--- config.mk ---
export PLATFORM = ihp-sg13g2
export DESIGN_NAME = nist_selftest_source_flat
export DESIGN_NICKNAME = d
export VERILOG_FILES = /design/src/rtl/nist_selftest_pkg.sv /design/src/rtl/nist_selftest_if.sv /design/src/rtl/nist_pattern_gen.sv /design/src/rtl/nist_selftest_source.sv /design/src/flat_wrapper.sv
export SDC_FILE = /design/constraint.sdc
export NUM_CORES = 1
export LEC_CHECK = 0
export BUFFER_PORTS_ARGS = -buffer_cell sg13g2_buf_4
export CAP_MARGIN = 15
export CORE_ASPECT_RATIO = 1.1
export CORE_MARGIN = 20
export CORE_UTILIZATION = 43
export DETAILED_ROUTE_END_ITERATION = 6
export PLACE_DENSITY = 0.68
export SYNTH_ARGS = -nofsm -noshare
export SYNTH_HDL_FRONTEND = slang
export SYNTH_SLANG_ARGS = --single-unit
--- constraint.sdc ---
create_clock -name clk -period 2.7 [get_ports clk]
set_clock_uncertainty 0.15 [all_clocks]
set_input_delay 0.135 -clock clk [delete_from_list [all_inputs] [get_ports clk]]
set_output_delay 0.135 -clock clk [all_outputs]
set_load 0.01 [all_outputs]
--- src/rtl/nist_selftest_pkg.sv ---
// Shared types and constants for the NIST self-test stimulus source.
// Macro NIST_SELFTEST_LFSR_EN adds the fourth (LFSR) pattern.
package nist_selftest_pkg;

   typedef enum logic [2:0] {S_IDLE, S_PRIME, S_RUN, S_SETTLE, S_CAPTURE} state_t;
   typedef logic [1:0] pat_t;

   localparam int WINDOW_LEN_DEF = 128;
   localparam int SETTLE_CYC_DEF = 4;

   // Expected tester flags per pattern, indexed by pattern number.
   localparam logic [3:0][3:0] EXP_MASK = {4'b0000, 4'b1100, 4'b1011, 4'b1011};

   // Fibonacci taps 16,14,13,11 seen from the right-shifting register: bits 0,2,3,5.
   localparam logic [15:0] LFSR_SEED = 16'hACE1;
   localparam logic [15:0] LFSR_TAPS = 16'h002D;

`ifdef NIST_SELFTEST_LFSR_EN
   localparam pat_t LAST_PAT = 2'd3;
`else
   localparam pat_t LAST_PAT = 2'd2;
`endif

   function automatic logic [15:0] lfsr_step(input logic [15:0] s);
      return {^(s & LFSR_TAPS), s[15:1]};
   endfunction

endpackage

--- src/rtl/nist_selftest_if.sv ---
// Bundle of the stimulus source's data/handshake signals toward ALFSR and tester.
interface nist_selftest_if;
   import nist_selftest_pkg::*;

   logic       start;
   logic       rng_bit;
   logic [3:0] nist_err;
   logic       rnd_out;
   logic       nist_rst;
   logic       busy;
   logic       done;
   logic [3:0] result;
   pat_t       pattern;

   modport master (input start, rng_bit, nist_err,
                   output rnd_out, nist_rst, busy, done, result, pattern);
   modport slave  (output start, rng_bit, nist_err,
                   input rnd_out, nist_rst, busy, done, result, pattern);
endinterface

--- src/rtl/nist_pattern_gen.sv ---
// Known-pattern bit generator. Presents bit 0 while load is high, then one new
// bit per advance. LFSR present only with NIST_SELFTEST_LFSR_EN.
module nist_pattern_gen
   import nist_selftest_pkg::*;
(
   input  logic clk,
   input  logic rst,
   input  pat_t pat_i,
   input  logic load_i,
   input  logic adv_i,
   output logic bit_o
);

   logic tog_q;
   logic tog_bit;
   logic lfsr_bit;

   always_ff @(posedge clk or posedge rst) begin
      if (rst)         tog_q <= 1'b0;
      else if (load_i) tog_q <= 1'b1;
      else if (adv_i)  tog_q <= ~tog_q;
   end

   assign tog_bit = load_i ? 1'b0 : tog_q;

`ifdef NIST_SELFTEST_LFSR_EN
   logic [15:0] lfsr_q;

   // Registers always hold the bit after the one being presented.
   always_ff @(posedge clk or posedge rst) begin
      if (rst)         lfsr_q <= LFSR_SEED;
      else if (load_i) lfsr_q <= lfsr_step(LFSR_SEED);
      else if (adv_i)  lfsr_q <= lfsr_step(lfsr_q);
   end

   assign lfsr_bit = load_i ? LFSR_SEED[0] : lfsr_q[0];
`else
   assign lfsr_bit = 1'b0;
`endif

   always_comb begin
      bit_o = 1'b0;
      case (pat_i)
         2'd0:    bit_o = 1'b0;
         2'd1:    bit_o = 1'b1;
         2'd2:    bit_o = tog_bit;
         default: bit_o = lfsr_bit;
      endcase
   end

endmodule

--- src/rtl/nist_selftest_source.sv ---
// Self-test source: passes live RNG bits, or on start drives known patterns to the
// NIST tester and grades its flags. NIST_SELFTEST_LFSR_EN enables pattern 3.
module nist_selftest_source
   import nist_selftest_pkg::*;
#(
   parameter int WINDOW_LEN = WINDOW_LEN_DEF,
   parameter int SETTLE_CYC = SETTLE_CYC_DEF
)(
   input logic             clk,
   input logic             rst,
   nist_selftest_if.master bus
);

   localparam int CNT_MAX = (WINDOW_LEN > SETTLE_CYC) ? WINDOW_LEN : SETTLE_CYC;
   localparam int CW      = $clog2(CNT_MAX + 1);
   localparam logic [CW-1:0] RUN_LAST    = CW'(WINDOW_LEN - 1);
   localparam logic [CW-1:0] SETTLE_LAST = CW'(SETTLE_CYC - 1);

   state_t        state_q, state_d;
   logic [CW-1:0] cnt_q, cnt_d;
   pat_t          pat_q, pat_d;
   logic [3:0]    res_q, res_d;
   logic          rnd_q, rnd_d;
   logic          done_q, done_d;
   logic          gen_bit, gen_load, gen_adv;

   nist_pattern_gen u_gen (
      .clk    (clk),
      .rst    (rst),
      .pat_i  (pat_q),
      .load_i (gen_load),
      .adv_i  (gen_adv),
      .bit_o  (gen_bit)
   );

   always_ff @(posedge clk or posedge rst) begin
      if (rst) begin
         state_q <= S_IDLE;
         cnt_q   <= '0;
         pat_q   <= '0;
         res_q   <= '0;
         rnd_q   <= 1'b0;
         done_q  <= 1'b0;
      end else begin
         state_q <= state_d;
         cnt_q   <= cnt_d;
         pat_q   <= pat_d;
         res_q   <= res_d;
         rnd_q   <= rnd_d;
         done_q  <= done_d;
      end
   end

   always_comb begin
      state_d  = state_q;
      cnt_d    = cnt_q;
      pat_d    = pat_q;
      res_d    = res_q;
      rnd_d    = 1'b0;
      done_d   = 1'b0;
      gen_load = 1'b0;
      gen_adv  = 1'b0;
      case (state_q)
         S_IDLE: begin
            rnd_d = bus.rng_bit;
            // done_q marks the first idle cycle; a start there belongs to the old run.
            if (bus.start && !done_q) begin
               pat_d   = '0;
               res_d   = '0;
               state_d = S_PRIME;
            end
         end
         S_PRIME: begin
            gen_load = 1'b1;
            cnt_d    = '0;
            rnd_d    = gen_bit;
            state_d  = S_RUN;
         end
         S_RUN: begin
            gen_adv = 1'b1;
            cnt_d   = cnt_q + 1'b1;
            if (cnt_q == RUN_LAST) begin
               cnt_d   = '0;
               state_d = S_SETTLE;
            end else begin
               rnd_d = gen_bit;
            end
         end
         S_SETTLE: begin
            cnt_d = cnt_q + 1'b1;
            if (cnt_q == SETTLE_LAST) begin
               cnt_d   = '0;
               state_d = S_CAPTURE;
            end
         end
         S_CAPTURE: begin
            res_d[pat_q] = (bus.nist_err == EXP_MASK[pat_q]);
            if (pat_q == LAST_PAT) begin
               pat_d   = '0;
               done_d  = 1'b1;
               state_d = S_IDLE;
            end else begin
               pat_d   = pat_q + 1'b1;
               state_d = S_PRIME;
            end
         end
         default: state_d = S_IDLE;
      endcase
   end

   assign bus.rnd_out  = rnd_q;
   assign bus.nist_rst = (state_q == S_PRIME);
   assign bus.busy     = (state_q != S_IDLE);
   assign bus.done     = done_q;
   assign bus.result   = res_q;
   assign bus.pattern  = pat_q;

endmodule

--- src/flat_wrapper.sv ---
// flat-port wrapper written by rule: the top's interface ports become plain ports
module nist_selftest_source_flat import nist_selftest_pkg::*;
#(
   parameter int WINDOW_LEN = WINDOW_LEN_DEF,
   parameter int SETTLE_CYC = SETTLE_CYC_DEF
)
  (clk, rst, bus_start, bus_rng_bit, bus_nist_err, bus_rnd_out, bus_nist_rst, bus_busy, bus_done, bus_result, bus_pattern);
  nist_selftest_if bus_i ();
  input logic clk;
  input logic rst;
  input wire logic [$bits(bus_i.start)-1:0] bus_start;
  input wire logic [$bits(bus_i.rng_bit)-1:0] bus_rng_bit;
  input wire logic [$bits(bus_i.nist_err)-1:0] bus_nist_err;
  output wire logic [$bits(bus_i.rnd_out)-1:0] bus_rnd_out;
  output wire logic [$bits(bus_i.nist_rst)-1:0] bus_nist_rst;
  output wire logic [$bits(bus_i.busy)-1:0] bus_busy;
  output wire logic [$bits(bus_i.done)-1:0] bus_done;
  output wire logic [$bits(bus_i.result)-1:0] bus_result;
  output wire logic [$bits(bus_i.pattern)-1:0] bus_pattern;
  assign bus_i.start = bus_start;
  assign bus_i.rng_bit = bus_rng_bit;
  assign bus_i.nist_err = bus_nist_err;
  assign bus_rnd_out = bus_i.rnd_out;
  assign bus_nist_rst = bus_i.nist_rst;
  assign bus_busy = bus_i.busy;
  assign bus_done = bus_i.done;
  assign bus_result = bus_i.result;
  assign bus_pattern = bus_i.pattern;
  nist_selftest_source #(.WINDOW_LEN(WINDOW_LEN), .SETTLE_CYC(SETTLE_CYC)) u_core (.clk(clk), .rst(rst), .bus(bus_i));
endmodule
======== Word-level counts from Yosys, hierarchy flattened ========
Cells that the tools add are included.
storage, ports and cells
  flip-flop bits (word level) ............. 20
  input bits .............................. 8
  word-level logic and storage cells ...... 62
cells by class
  muxes and demuxes ....................... 28
  magnitude comparators ................... 2
  eq/ne operators ......................... 12
  bitwise logic cells ..................... 1
  add/sub/neg operators ................... 2
  reduce and logical (&&, ||, !) cells .... 10
operators with widths
  kind                                                                           number
  8-bit case mux with 3 select lines                                             1
  8-bit two-way mux                                                              2
  3-bit case mux with 5 select lines                                             1
  1-bit two-way mux                                                              10
  3-bit two-way mux                                                              3
  8-bit by 1-bit adder with 8-bit output (second input constant)                 1
  4-bit binary-select mux with 2-bit select                                      1
  8-bit by 2-bit equality test with 1-bit output (second input constant)         1
  8-bit by 7-bit equality test with 1-bit output (second input constant)         1
  4-bit two-way mux                                                              2
  4-bit case mux with 2 select lines                                             1
  3-bit by 2-bit equality test with 1-bit output (second input constant)         2
  2-bit by 1-bit inequality test with 1-bit output (second input constant)       3
  3-bit nonzero test                                                             2
  4-bit bitwise mux                                                              1
  4-bit equality test                                                            1
  2-bit two-way mux                                                              2
  2-bit case mux with 2 select lines                                             1
  2-bit nonzero test                                                             2
  3-bit by 1-bit equality test with 1-bit output (second input constant)         1
  3-bit equality test (second input constant)                                    1
  3-bit logical NOT                                                              1
  2-bit by 3-bit less-than comparator with 1-bit output (second input constant)  1
  1-bit case mux with 3 select lines                                             1
  other kinds (11)                                                               12

======== Longest topological paths before layout ========
Gate-level depths: netlist of the first run.
  depth after elaboration ................. 6
  depth in mapped cells ................... 6
  gate-level depth less buffers ........... 4

======== By module ========
A second synthesis of the first run with hierarchy kept.
second synthesis, totals
  cell total of the unflattened synthesis .. 128
  area, all modules ....................... 2035.6 µm²
by module, submodules not included
  module                times used  cells each  area an instance (µm²)
  nist_selftest_source  1           120         1921.3
  nist_pattern_gen      1           8           114.3

======== Least setup slack after synthesis of the first run ========
Ideal clock, no wire load.
  kind .................................... reg-to-reg
  start ................................... register u_core.cnt_q[0]
  end ..................................... register u_core.state_q[0]
  buffers on the path ..................... 0
  data arrival time ....................... 862 ps
  period minus slack after synthesis ...... 1129 ps
  slack ................................... 1571 ps
  stages on the path, launching flop included .. 5
  cells stage by stage .................... dfrbpq_1 and4_2 nand4_1 o21ai_1 a21o_1
on the way
  cells in the longest elaborated chain, start to end .. 3
RTL lines
  item                                                                                                              RTL line                                                source
  from (decl)                                                                                                       nist_selftest_source.sv:20                              logic [CW-1:0] cnt_q, cnt_d;
  from (signal assigned)                                                                                            nist_selftest_source.sv:46                              cnt_q <= cnt_d;
  8-bit by 2-bit equality test with 1-bit output or 8-bit by 7-bit equality test with 1-bit output (tied branches)  nist_selftest_source.sv:91, nist_selftest_source.sv:82
  2-bit by 1-bit inequality test with 1-bit output (no source line)                                                 n/a
  3-bit AND reduction (no source line) (*)                                                                          n/a
  to (signal assigned)                                                                                              nist_selftest_source.sv:45                              state_q <= state_d;
  to (decl)                                                                                                         nist_selftest_source.sv:19                              state_t state_q, state_d;
Every way passes the cells marked *; elsewhere a longest branch is shown, timed or not.
A chain may end at the register's enable or synchronous reset.

======== Worst setup path after layout of the first run ========
  start ................................... input bus_nist_err[2]
  end ..................................... register u_core.res_q[2], in the netlist u_core.bus.result[2]
on the way
  cells in the longest elaborated chain, start to end .. 3
RTL lines
  item                                RTL line                    source
  from (decl)                         flat_wrapper.sv:13          input wire logic [$bits(bus_i.nist_err)-1:0] bus_nist_err;
  4-bit equality test                 nist_selftest_source.sv:97  res_d[pat_q] = (bus.nist_err == EXP_MASK[pat_q]);
  4-bit bitwise mux                   nist_selftest_source.sv:97
  4-bit case mux with 2 select lines  nist_selftest_source.sv:63  case (state_q)
  to (signal assigned)                nist_selftest_source.sv:48  res_q <= res_d;
  to (decl)                           nist_selftest_source.sv:22  logic [3:0] res_q, res_d;
Every way passes these cells.

==> impl_summary.md, run 1 <==
Worst setup path
Among cell families on the critical path, the largest total delay comes from buffers and inverters. For the worst setup path, the data required time is roughly 2.6 ns. The type of the worst setup path is input port to register. The signal arrival time at the worst endpoint is between 1 and 1.5 ns. In this design, the stage delay of the slowest critical-path cell is 0.42 ns. The most frequent cell on the critical path is sg13g2_dlygate4sd3_1.

The critical path goes through dlygate4sd3_1 -> buf_4 -> nand4_1 -> dlygate4sd3_1 -> o21ai_1. STA classifies the critical path startpoint as an input port. The critical path contains buffers and inverters numbering 3 combined. Counting cells, the worst reg-to-reg path comes to 4. The standard cell with the maximum stage delay on the critical path is sg13g2_dlygate4sd3_1. Along the worst path, the maximum fanout reaches 4.

STA classifies the critical path endpoint as a register. The critical path runs through a total of 5 cells.

Status
The run finished with clean final reports.

Synthesis
The sequential element share of the synthesized area is 48.3%. In this run the cell area of the synthesized design comes to between 0.002 and 0.0025 mm^2. The total of warnings raised by yosys is 1. In this run, distinct cell masters in the synthesized netlist total 27. The mean instance size in the synthesized netlist is 15.7 um^2.

The leading register cell type out of synthesis is sg13g2_dfrbpq_1. The number of register bits inferred by synthesis is 20. After technology mapping, the gate count stands at around 130. The post-synthesis net count is ~140.

Placed design
The number of placed instances, taps included is 150. Before CTS, the worst setup slack after placement is 1.43 ns. The placed standard-cell area is 0.00229 mm^2. The detailed-placement wirelength estimate is about 2700 um. The count of buffers from port buffering is 17.

Routability-driven placement finished with a final weighted congestion of roughly 0.47.

Global route
The first-pass GRT wire length is 5730 um. The number of antenna violations at the first check in global routing was 0. Summed over all layers, the global routing overflow is 0. The maximum number of pins on one net before global-route repair is 9. The via count of the first global-routing pass is about 1000. For this run, the total global-route usage over all layers was measured as 4.53%.

Timing
For this run, the top clock speed supported by timing is 0.777 GHz. Of the available clock period, the critical path in the final layout requires between 40% and 50%. The post-layout minimum cycle time is 1.29 ns. At the pin with the least slew margin, the transition time is about 0.21 ns. The final-report hold violation count is 0. The final setup slack of the worst path is 1.41 ns. The number of max-fanout violations in the final report is 0. The setup violation total in the final timing report is 0.

Setup repair after global routing left no endpoint under its margin. The final setup TNS is 0 ns. The final number of max-transition violations is 0. The worst slew slack as a fraction of its limit is about 92%.

Cells and area
The share of layout cells above drive strength 1 is 16.6%. The count of cells in the finished layout, fillers not included, comes to roughly 160. Relative to the synthesized area, the layout overhead comes to 16.8%. The layout has ~260 filler cells.

The area occupied by registers is about 980 um^2. In the final layout, the multi-input gates occupy roughly 940 um^2. In the final design database the tool counted 167 nets. 0 antenna diodes ended up in the layout. The final standard cell area without fillers is around 0.0024 mm^2.

Clock tree
The number of setup buffers added after CTS is 0. The H-tree generated during clock tree synthesis spans 2 levels. The sink count of the clock tree is 20. TritonCTS built the clock tree.

The clock network latency to the later pin of the worst-skew pair is 0.19 ns. The clock passes through at most 2 buffers. The CTS root buffer is sg13g2_buf_2.

Once the clock tree was built, the resizer swapped 0 gates to a different size. The number of buffers created by CTS is 5. The clock transition time at the flip-flop clock pins of the worst setup and hold paths is around 0.060 ns. Buffers inserted to repair hold after CTS numbered 2.

Die
The die is between 100 and 150 um tall. The floorplan die width is approximately 110 um. After floorplanning, the core was sized to cover between 0.004 and 0.005 mm^2. The effective utilization at floorplan is a little under half. The die covers about 0.012 mm^2. The number of core rows is 18.

18 I/O pins were placed. The tapcell count is 0.

Pwr
The switching power share of the total is 27.8%. Combinational cells account for 32.2% of the total power. The maximum VDD drop is approximately 2800 uV. The total chip power is 955 uW. Power spread over the standard cell area amounts to 403 mW/mm^2. The cell-internal power is 689 uW.

The analysis attributes to cell leakage a power of 0.140 uW. The power share of the sequential group is just under 60%. Of the total power, the clock network draws about a tenth. The analysis attributes to net switching a power of about 260 uW.

Detailed routing
The number of vias after detailed routing is roughly 950. The per-cell via count in the routed design is between 6 and 7. The number of nets with antenna violations after detailed routing is 0.

The pre-antenna-repair detailed-routing pass consisted of 4 iterations. The final wirelength is 3450 um. The average routed wire per standard cell is roughly 22 um.

The iteration-0 DRC count of the detailed router is 45. After detailed routing, the number of remaining DRC violations is 0.

Flow run
The number of violations of the max-capacitance limit is 0.

Min path
The number of cells on the worst hold path is 5. The worst hold path belongs to the class input port to register.
==> path summary, 6_finish.rpt <==
check / from / endpoint / slack [ns]
min in group asynchronous: rst / u_core.bus.result[3]$_DFFE_PP0P_ / 0.07
max in group asynchronous: rst / u_core.bus.rnd_out$_DFF_PP0_ / 1.92
max: bus_nist_err[2] / u_core.bus.result[2]$_DFFE_PP0P_ / 1.41
min reg2reg: u_core.bus.result[1]$_DFFE_PP0P_ / u_core.bus.result[1]$_DFFE_PP0P_ / 0.15
max reg2reg: u_core.cnt_q[0]$_DFFE_PP0P_ / u_core.state_q[0]$_DFFE_PP0P_ / 1.42
min: bus_nist_err[1] / u_core.bus.result[1]$_DFFE_PP0P_ / 0.05
==> cells by family after synthesis <==
group,Yosys count,share of synthesized area (%)
AND/OR/NAND/NOR,64,28.6
AO/OA/AOI/OAI,22,10.7
flip-flops,20,48.3
buffers and inverters,15,5.19
multiplexers,7,6.44
XOR/XNOR,1,0.716
==> worst register-to-register path: stages (launching register included) <==
cell	delay [ns]
sg13g2_dfrbpq_1	0.25
sg13g2_and4_2	0.25
sg13g2_nand4_1	0.19
sg13g2_o21ai_1	0.19
sg13g2_a21o_1	0.14
==> metal layers <==
metal / global-route usage [%] / part of all wire (%) / wire length (um)
Metal2: 11.5 / 56 / 1930
Metal3: 7.15 / 43 / 1480
Metal4: 0 / 1.3 / 46
Metal5: 0 / 0 / 0
==> cells in the mapped netlist (2+ instances only) <==
cell type	number	area [um^2]
sg13g2_nand2_1	13	94.3
sg13g2_mux2_1	5	90.7
sg13g2_buf_2	3	27.2
sg13g2_nor2b_1	5	45.4
sg13g2_nand3_1	8	72.6
sg13g2_nand4_1	4	43.5
sg13g2_a21o_1	2	25.4
sg13g2_nand2b_1	5	45.4
sg13g2_o21ai_1	8	72.6
sg13g2_dfrbpq_1	20	980
sg13g2_or2_1	2	18.1
sg13g2_a21oi_1	6	54.4
sg13g2_a22oi_1	6	65.1
sg13g2_buf_1	2	14.5
sg13g2_or4_1	2	29.0
sg13g2_and2_1	4	36.3
sg13g2_nor2_1	13	94.3
sg13g2_mux2_2	2	39.9
sg13g2_nand3b_1	2	25.4
sg13g2_nor4_1	2	21.8
sg13g2_inv_1	9	49.0
==> layout by cell type (no fill, tap or decap), types with 4 or more instances in the layout <==
master,synthesis,routed
sg13g2_a21oi_1,6,6
sg13g2_a22oi_1,6,6
sg13g2_and2_1,4,4
sg13g2_buf_1,2,10
sg13g2_buf_2,3,5
sg13g2_buf_4,1,17
sg13g2_dfrbpq_1,20,20
sg13g2_inv_1,9,9
sg13g2_mux2_1,5,5
sg13g2_nand2_1,13,13
sg13g2_nand2b_1,5,5
sg13g2_nand3_1,8,8
sg13g2_nand4_1,4,4
sg13g2_nor2_1,13,13
sg13g2_nor2b_1,5,5
sg13g2_o21ai_1,8,8
==> per-stage QoR <==
step                hold WS (ns)  utilization (%)
detailed placement         0.135             51.6
floorplan                 0.0998                -
CTS                       0.0396             53.3
global placement           0.136             51.6
finish                    0.0500             53.3
global route              0.0465             53.3
==> flip-flops by register name, indices dropped and copies added, names as in the netlist <==
name,flops
u_core.bus.pattern,2
u_core.cnt_q,8
u_core.bus.result,4
u_core.u_gen.tog_q,1
u_core.bus.done,1
u_core.bus.rnd_out,1
u_core.state_q,3
==> power by group through the flow <==
stage                     Clock, uW  Sequential, uW  Combinational [uW]
after floorplan                   0             542                 236
after CTS                      99.7             551                 310
after detailed placement          0             559                 306
after global placement            0             556                 308
after global routing            112             557                 341
final                          95.9             552                 307
==> area by class of cell <==
| class | instances | area share, % |
|---|---|---|
| sequential | 20 | 41.3 |
| multi-input combinational | 94 | 39.8 |
| timing repair buffer | 29 | 14.9 |
| inverter | 9 | 2.07 |
| clock buffer | 5 | 1.91 |
Note: power is estimated with default switching activity, not from simulation.
==> run 2, diff against run 1 <==
Clock period 2.7 ns to 1.2 ns, I/O delays scaled along.
==> run 2 against run 1 <==
Net effect: setup slack worse by 1.4 ns; worst hold slack worse by 0.0085 ns; final cell count is 10% higher; first-iteration DRC count is 31% higher; register-to-register slack worse by 1.4 ns; wire length is 13% higher; critical path depth stayed put; largest cell class unchanged.
==> impl_summary.md, run 2 (synthesis gave the netlist of run 1 again) <==
Status
Outcome: completed (unchanged).

Timing
The setup violation total in the final timing report is 0 (unchanged). The worst slew slack as a fraction of its limit was 91.7% (about the same). The number of max-fanout violations in the final report was 0 (unchanged). The final-report hold violation count is 0 (unchanged). The post-layout minimum cycle time is 1.16 ns. For this run, the top clock speed supported by timing is between 0.8 and 0.9 GHz. The share of the clock period used by the worst path is slightly below 100%.

The final setup slack of the worst path was 0.0390 ns (was 1.41 ns). The transition time at the pin with the least slew margin was 0.209 ns (was 0.208 ns). The final number of max-transition violations was 0 (unchanged).

Worst setup path
The signal arrival time at the worst endpoint is 1.09 ns (was 1.20 ns). The maximum cell stage delay along the critical path is 0.22 ns (was 0.42 ns). The reg-to-reg setup timing slack is 0.04 ns (was 1.42 ns).

The data required time of the worst path is 1.13 ns (was 2.61 ns). CP Cell Sequence: and4_2 -> buf_1 -> nand3_1 -> mux2_1 -> a21o_1 (was dlygate4sd3_1 -> buf_4 -> nand4_1 -> dlygate4sd3_1 -> o21ai_1). The startpoint type of the worst setup path was a register (was input port). The type of the worst setup path was register to register (was input port to register). The number of cells on the worst reg-to-reg path is 5 (was 4). The standard cell with the maximum stage delay on the critical path is sg13g2_dfrbpq_2 (was sg13g2_dlygate4sd3_1). The endpoint class of the critical path is a register (unchanged). The biggest fanout along the worst timing path is 4 (unchanged).

Cells and area
The most common library cell in the layout ignoring fill and taps is sg13g2_buf_1 (was sg13g2_dfrbpq_1). The count of nets after finishing is 183 (was 167). The number of antenna cells inserted came to 0 (unchanged). The final standard cell area without fillers is 0.00252 mm^2 (was 0.00237 mm^2).

The filler cell count is 241 (was 261). Top library cells by usage in the layout, fill and taps aside: sg13g2_buf_1, sg13g2_dfrbpq_1, sg13g2_buf_4, sg13g2_nor2_1, sg13g2_nand2_1 (was sg13g2_dfrbpq_1, sg13g2_buf_4, sg13g2_nor2_1, sg13g2_nand2_1, sg13g2_buf_1). The register with the most flip-flops is u_core.cnt_q (unchanged). The flip-flop count of the largest register after layout is 8 (unchanged). The share of layout cells above drive strength 1 came to 16.8% (was 16.6%). The area added between synthesis and finish came to 24.2% (was 16.8%).

Pwr
The total power density per cell area came to 892 mW/mm^2 (was 403 mW/mm^2). The maximum VDD drop is 7220 uV (was 2790 uV). The static power due to leakage is 0.135 uW (was 0.140 uW).

Detailed routing
The number of nets with antenna violations after detailed routing is 0 (unchanged). The iteration-0 DRC count of the detailed router is 59 (was 45). The count of TritonRoute iterations in the first routing pass is 4 (unchanged).

The final wirelength is 3910 um (was 3450 um). The average routed wire per standard cell is 22.6 um (was 22.0 um). The remaining routing DRC violations came to 0 (unchanged). The per-cell via count in the routed design was 6.25 (was 6.06). The number of vias after detailed routing is 1082 (was 951).

Die
The floorplan die width is 105 um (unchanged). The area of the core region was 0.00444 mm^2 (unchanged). The height of the die came to 112 um (unchanged). The area enclosed by the die boundary was 0.0118 mm^2 (unchanged). The tapcell count was 0 (unchanged). The effective utilization at floorplan is 45.7% (unchanged). The I/O pin total came to 18 (unchanged).

The number of core rows was 18 (unchanged).

Global route
The number of antenna violations at the first check in global routing is 0 (unchanged). The maximum number of pins on one net before global-route repair is 9 (unchanged). The all-layer global routing usage is 4.94% (was 4.53%).

The final global-route overflow total is 0 (unchanged). The via count of the first global-routing pass is 1053 (was 987). The first-pass GRT wire length is 6240 um (was 5730 um).

Placed design
The worst setup timing slack at the placement stage is 0.0436 ns (was 1.43 ns). The placed standard-cell area came to 0.00236 mm^2 (was 0.00229 mm^2). The last weighted congestion value of the routability-driven placer is 0.468 (about the same). The detailed-placement wirelength estimate came to 2870 um (was 2700 um). The count of buffers from port buffering is 17 (unchanged).

Clock tree
The maximum level of the CTS H-tree is 2 (unchanged). The clock tree from TritonCTS is done (unchanged). The CTS root buffer is sg13g2_buf_2 (unchanged). The clock network latency to the later pin of the worst-skew pair is 0.20 ns (was 0.19 ns). The clock transition time at the flip-flop clock pins of the worst setup and hold paths was 0.06 ns (about the same). The buffer depth of the longest clock path is 2 (unchanged).

The sink count of the clock tree is 20 (unchanged). The number of buffers created by CTS is 5 (unchanged).

Min path
The path category of the worst min-delay check is input port to async pin (was input port to register).

Flow run
The number of violations of the max-capacitance limit is 0 (unchanged).
-- run 2: changes by cell type in the layout (fill, tap and decap cells not counted) --
cell	delta
sg13g2_dlygate4sd3_1	+3
sg13g2_dfrbpq_2	+2
sg13g2_buf_1	+12
sg13g2_buf_2	+1
sg13g2_dfrbpq_1	-2
-- run 2: final timing paths --
path | from | to
min reg2reg | u_core.bus.result[1]$_DFFE_PP0P_ | u_core.bus.result[1]$_DFFE_PP0P_
min | rst | u_core.cnt_q[7]$_DFFE_PP0P_
min in group clk | bus_start | u_core.bus.pattern[0]$_DFFE_PP0P_
max | u_core.cnt_q[2]$_DFFE_PP0P_ | u_core.cnt_q[6]$_DFFE_PP0P_
max in group asynchronous | rst | u_core.bus.rnd_out$_DFF_PP0_
max reg2reg | u_core.cnt_q[2]$_DFFE_PP0P_ | u_core.cnt_q[6]$_DFFE_PP0P_
-- run 2: final cells by class --
| cell class | count | area, um^2 | area share, % |
|---|---|---|---|
| Sequential cell | 20 | 983 | 39.0 |
| Timing Repair Buffer | 45 | 497 | 19.7 |
| Clock buffer | 5 | 45.4 | 1.80 |
| Multi-Input combinational cell | 94 | 943 | 37.5 |
| Inverter | 9 | 49.0 | 1.95 |
-- run 2: worst max-delay path: cells and delay by family (launching register included) --
kind | cells | cell delay (ns)
AOI/OAI and AO/OA | 1 | 0.11
buffers and inverters | 1 | 0.12
DFF | 1 | 0.22
muxes | 1 | 0.14
and+or+nand+nor | 2 | 0.30
-- run 2: per-stage QoR --
stage	power, uW	hold slack (ns)	utilization [%]	setup TNS [ns]	std cells
3_3_place_gp	1970	0.121	53.1	0	159
5_1_grt	2370	0.0574	56.7	-0.0131	173
2_1_floorplan	1750	0.0248	-	0	129
6_report	2250	0.0415	56.7	0	173
3_5_place_dp	1990	0.128	53.1	0	159
4_1_cts	2210	0.0494	56.0	0	169
-- run 2: where the power goes --
group | internal (uW) | total [uW] | switching [uW]
Clock | 82.9 | 222 | 139
Combinational | 384 | 788 | 404
Sequential | 1130 | 1240 | 106
Total | 1600 | 2250 | 649
-- run 2: timing repair --
action | in CTS | in global routing
setup endpoints to repair | 1 | 4
resized for setup | 0 | 2
hold buffers | 5 | 0
setup buffers | 0 | 4
pin swaps | 2 | 3
hold endpoints to repair | 5 | 0
-- run 2: per-layer routing --
metal	GRT usage, %	wire (um)	vias up
Metal1	-	-	547
Metal2	12.8	2130	500
Metal3	7.59	1630	35
Metal4	0	151	0
Metal5	0	0	-
==> run 3, diff against run 2 <==
Settings changed: CELL_PAD_IN_SITES_DETAIL_PLACEMENT set to 1, CELL_PAD_IN_SITES_GLOBAL_PLACEMENT set to 1, PLACE_DENSITY 0.68 to 0.82.
==> run 3 against run 2 <==
Net effect: the flow now finishes with violations (setup timing); via count decreased by 0.92%; total power increased by 1.6%; design area is 0.65% higher; core utilization grew 0.37 points; register-to-register slack got worse by 0.04 ns.
==> impl_summary.md, run 3 (synthesis gave the netlist of run 1 again) <==
Detailed routing
The per-cell via count in the routed design was 6.27 (was 6.25). The number of nets with antenna violations after detailed routing was 0 (unchanged). The final wirelength is 4500 um (was 3910 um).

The iteration-0 DRC count of the detailed router is 51 (was 59). The count of TritonRoute iterations in the first routing pass is 4 (unchanged). The remaining routing DRC violations is 0 (unchanged).

The number of vias after detailed routing was 1072 (was 1082). The average routed wire per standard cell is 26.3 um (was 22.6 um).

Cells and area
The most common library cell in the layout ignoring fill and taps is sg13g2_buf_1 (unchanged). Top library cells by usage in the layout, fill and taps aside: sg13g2_buf_1, sg13g2_buf_4, sg13g2_dfrbpq_1, sg13g2_nor2_1, sg13g2_nand2_1 (was sg13g2_buf_1, sg13g2_dfrbpq_1, sg13g2_buf_4, sg13g2_nor2_1, sg13g2_nand2_1). The number of antenna cells inserted is 0 (unchanged).

The count of nets after finishing is 181 (was 183). The area added between synthesis and finish is 25.0% (was 24.2%). The register with the most flip-flops is u_core.cnt_q (unchanged). The filler cell count is 307 (was 241). The final instance count without filler cells is 171 (was 173).

The share of layout cells above drive strength 1 is 21.1% (was 16.8%). The flip-flop count of the largest register after layout was 8 (unchanged).

Die
The effective utilization at floorplan came to 45.7% (unchanged). The number of core rows is 18 (unchanged). The height of the die was 112 um (unchanged). The I/O pin total is 18 (unchanged). The area of the core region is 0.00444 mm^2 (unchanged). The floorplan die width came to 105 um (unchanged). The tapcell count is 0 (unchanged).

The area enclosed by the die boundary is 0.0118 mm^2 (unchanged).

Timing
The transition time at the pin with the least slew margin is 0.231 ns (was 0.209 ns). The final-report hold violation count is 0 (unchanged). The number of max-fanout violations in the final report is 0 (unchanged). The final setup slack of the worst path came to -0.00368 ns (was 0.0390 ns). The final setup TNS was -0.00368 ns (was 0 ns). Setup repair after global routing could not meet its margin everywhere. The worst slew slack as a fraction of its limit is 90.8% (was 91.7%). The final number of max-transition violations is 0 (unchanged).

The setup violation total in the final timing report is 1 (was 0). The post-layout minimum cycle time is 1.20 ns (was 1.16 ns). The share of the clock period used by the worst path is 100% (was 96.7%). The fmax is 0.831 GHz (was 0.861 GHz).

Worst setup path
The endpoint of the most critical register-to-register path is u_core.state_q[0]$_DFFE_PP0P_ (was u_core.cnt_q[6]$_DFFE_PP0P_). The endpoint class of the critical path was a register (unchanged). The capture point of the worst path is u_core.state_q[0]$_DFFE_PP0P_ (was u_core.cnt_q[6]$_DFFE_PP0P_).

The signal arrival time at the worst endpoint is 1.14 ns (was 1.09 ns). The launching point of the worst reg2reg path is u_core.cnt_q[3]$_DFFE_PP0P_ (was u_core.cnt_q[2]$_DFFE_PP0P_). The first element of the critical path is u_core.cnt_q[3]$_DFFE_PP0P_ (was u_core.cnt_q[2]$_DFFE_PP0P_). The data required time of the worst path was 1.14 ns (was 1.13 ns). The number of cells on the worst reg-to-reg path was 5 (unchanged). The reg-to-reg setup timing slack is -0.004 ns (was 0.04 ns). The type of the worst setup path is register to register (unchanged). The biggest fanout along the worst timing path is 5 (was 4). The startpoint type of the worst setup path is a register (unchanged).

Clock tree
The clock transition time at the flip-flop clock pins of the worst setup and hold paths is 0.05 ns (was 0.06 ns). The number of buffers created by CTS is 5 (unchanged). The clock tree from TritonCTS is done (unchanged). The CTS root buffer was sg13g2_buf_2 (unchanged). The maximum level of the CTS H-tree is 2 (unchanged).

The sink count of the clock tree is 20 (unchanged). The clock network latency to the later pin of the worst-skew pair is 0.19 ns (was 0.20 ns). The buffer depth of the longest clock path is 2 (unchanged).

Global route
The maximum number of pins on one net before global-route repair came to 9 (unchanged). The via count of the first global-routing pass came to 1096 (was 1053). The final global-route overflow total is 0 (unchanged). The Metal3 routing resource usage after global routing came to 7.34% (was 7.59%). The Metal4 usage is 0.125% (was 0%). The first-pass GRT wire length is 6900 um (was 6240 um). The all-layer global routing usage came to 5.42% (was 4.94%). The number of antenna violations at the first check in global routing is 0 (unchanged). The Metal2 track demand over resource in global routing is 15.3% (was 12.8%). The most crowded layer after global routing is Metal2 (unchanged).

Min path
The path category of the worst min-delay check is input port to register (was input port to async pin).

Pwr
The total chip power is 2280 uW (was 2250 uW). The cell-internal power is 1620 uW (was 1600 uW). The net switching power of the design is 665 uW (was 649 uW). The power share of the sequential group is 53.9% (was 55.0%). The maximum VDD drop came to 8780 uV (was 7220 uV). The static power due to leakage is 0.116 uW (was 0.135 uW). The switching power share of the total came to 29.1% (was 28.9%). The share of power burned in combinational logic is 36.7% (was 35.1%).

The total power density per cell area is 900 mW/mm^2 (was 892 mW/mm^2). The clock share of power came to 9.4% (was 9.9%).

Flow run
The number of violations of the max-capacitance limit was 0 (unchanged).

Placed design
The last weighted congestion value of the routability-driven placer came to 0.464 (was 0.468). The count of buffers from port buffering is 17 (unchanged). The detailed-placement wirelength estimate is 3290 um (was 2870 um).

The number of placed instances, taps included is 157 (was 159).

Status
Outcome: complete, but fails checks (was completed). The checks that failed: setup timing.
-- run 3: how the worst min path moves through the flow --
stage / startpoint / cells past startpoint / slack (ns) / end
3_5_place_dp: bus_nist_err[2] / 3 / 0.13 / u_core.bus.result[2]$_DFFE_PP0P_
2_1_floorplan: bus_nist_err[2] / 2 / 0.02 / u_core.bus.result[2]$_DFFE_PP0P_
4_1_cts: bus_rng_bit / 4 / 0.003 / u_core.bus.rnd_out$_DFF_PP0_
5_1_grt: bus_rng_bit / 4 / 0.004 / u_core.bus.rnd_out$_DFF_PP0_
6_report: bus_rng_bit / 4 / 0.02 / u_core.bus.rnd_out$_DFF_PP0_
3_3_place_gp: bus_nist_err[2] / 3 / 0.12 / u_core.bus.result[2]$_DFFE_PP0P_
-- run 3: final cells by class --
| type | instances | area [um^2] | share of cell area, % |
|---|---|---|---|
| multi-input cells | 94 | 962 | 37.9 |
| clock buffers | 5 | 45.4 | 1.79 |
| repair buffers | 43 | 494 | 19.5 |
| inverters | 9 | 49.0 | 1.93 |
| flip-flops and latches | 20 | 985 | 38.9 |
-- run 3: what timing repair did --
item,CTS,global route
endpoints found under the hold margin,4,0
gates cloned,0,0
resized for setup,1,6
setup buffers,2,3
hold buffers,4,0
pin swaps,1,5
setup endpoints to repair,1,4
-- run 3: power groups by stage --
stage	combinational, uW	sequential, uW	clock (uW)
after global placement	755	1230	0
final	838	1230	214
after detailed placement	790	1240	0
after CTS	801	1220	224
after global routing	922	1240	252
after floorplan	530	1220	0
-- run 3: metrics by stage --
stage	utilization (%)	instance area (um^2)	hold slack, ns	setup slack (ns)
floorplan	-	2030	0.0248	0.0710
global placement	53.2	2360	0.120	0.0805
detailed placement	53.2	2360	0.128	0.00670
CTS	56.0	2490	0.00345	0.0225
global route	57.1	2530	0.00428	-0.0450
finish	57.1	2530	0.0170	-0.00368
-- run 3: metal layers --
metal	up-vias	wire length [um]
Metal5	-	0
Metal4	0	88
Metal3	18	1770
Metal2	510	2640
Metal1	544	-
-- run 3: worst max-delay path, cell delays in order (launching register included) --
cell and delay (ns):
sg13g2_dfrbpq_2 0.21, sg13g2_buf_1 0.07, sg13g2_or4_1 0.22, sg13g2_or4_1 0.23
sg13g2_nor2b_2 0.12, sg13g2_a21o_1 0.10
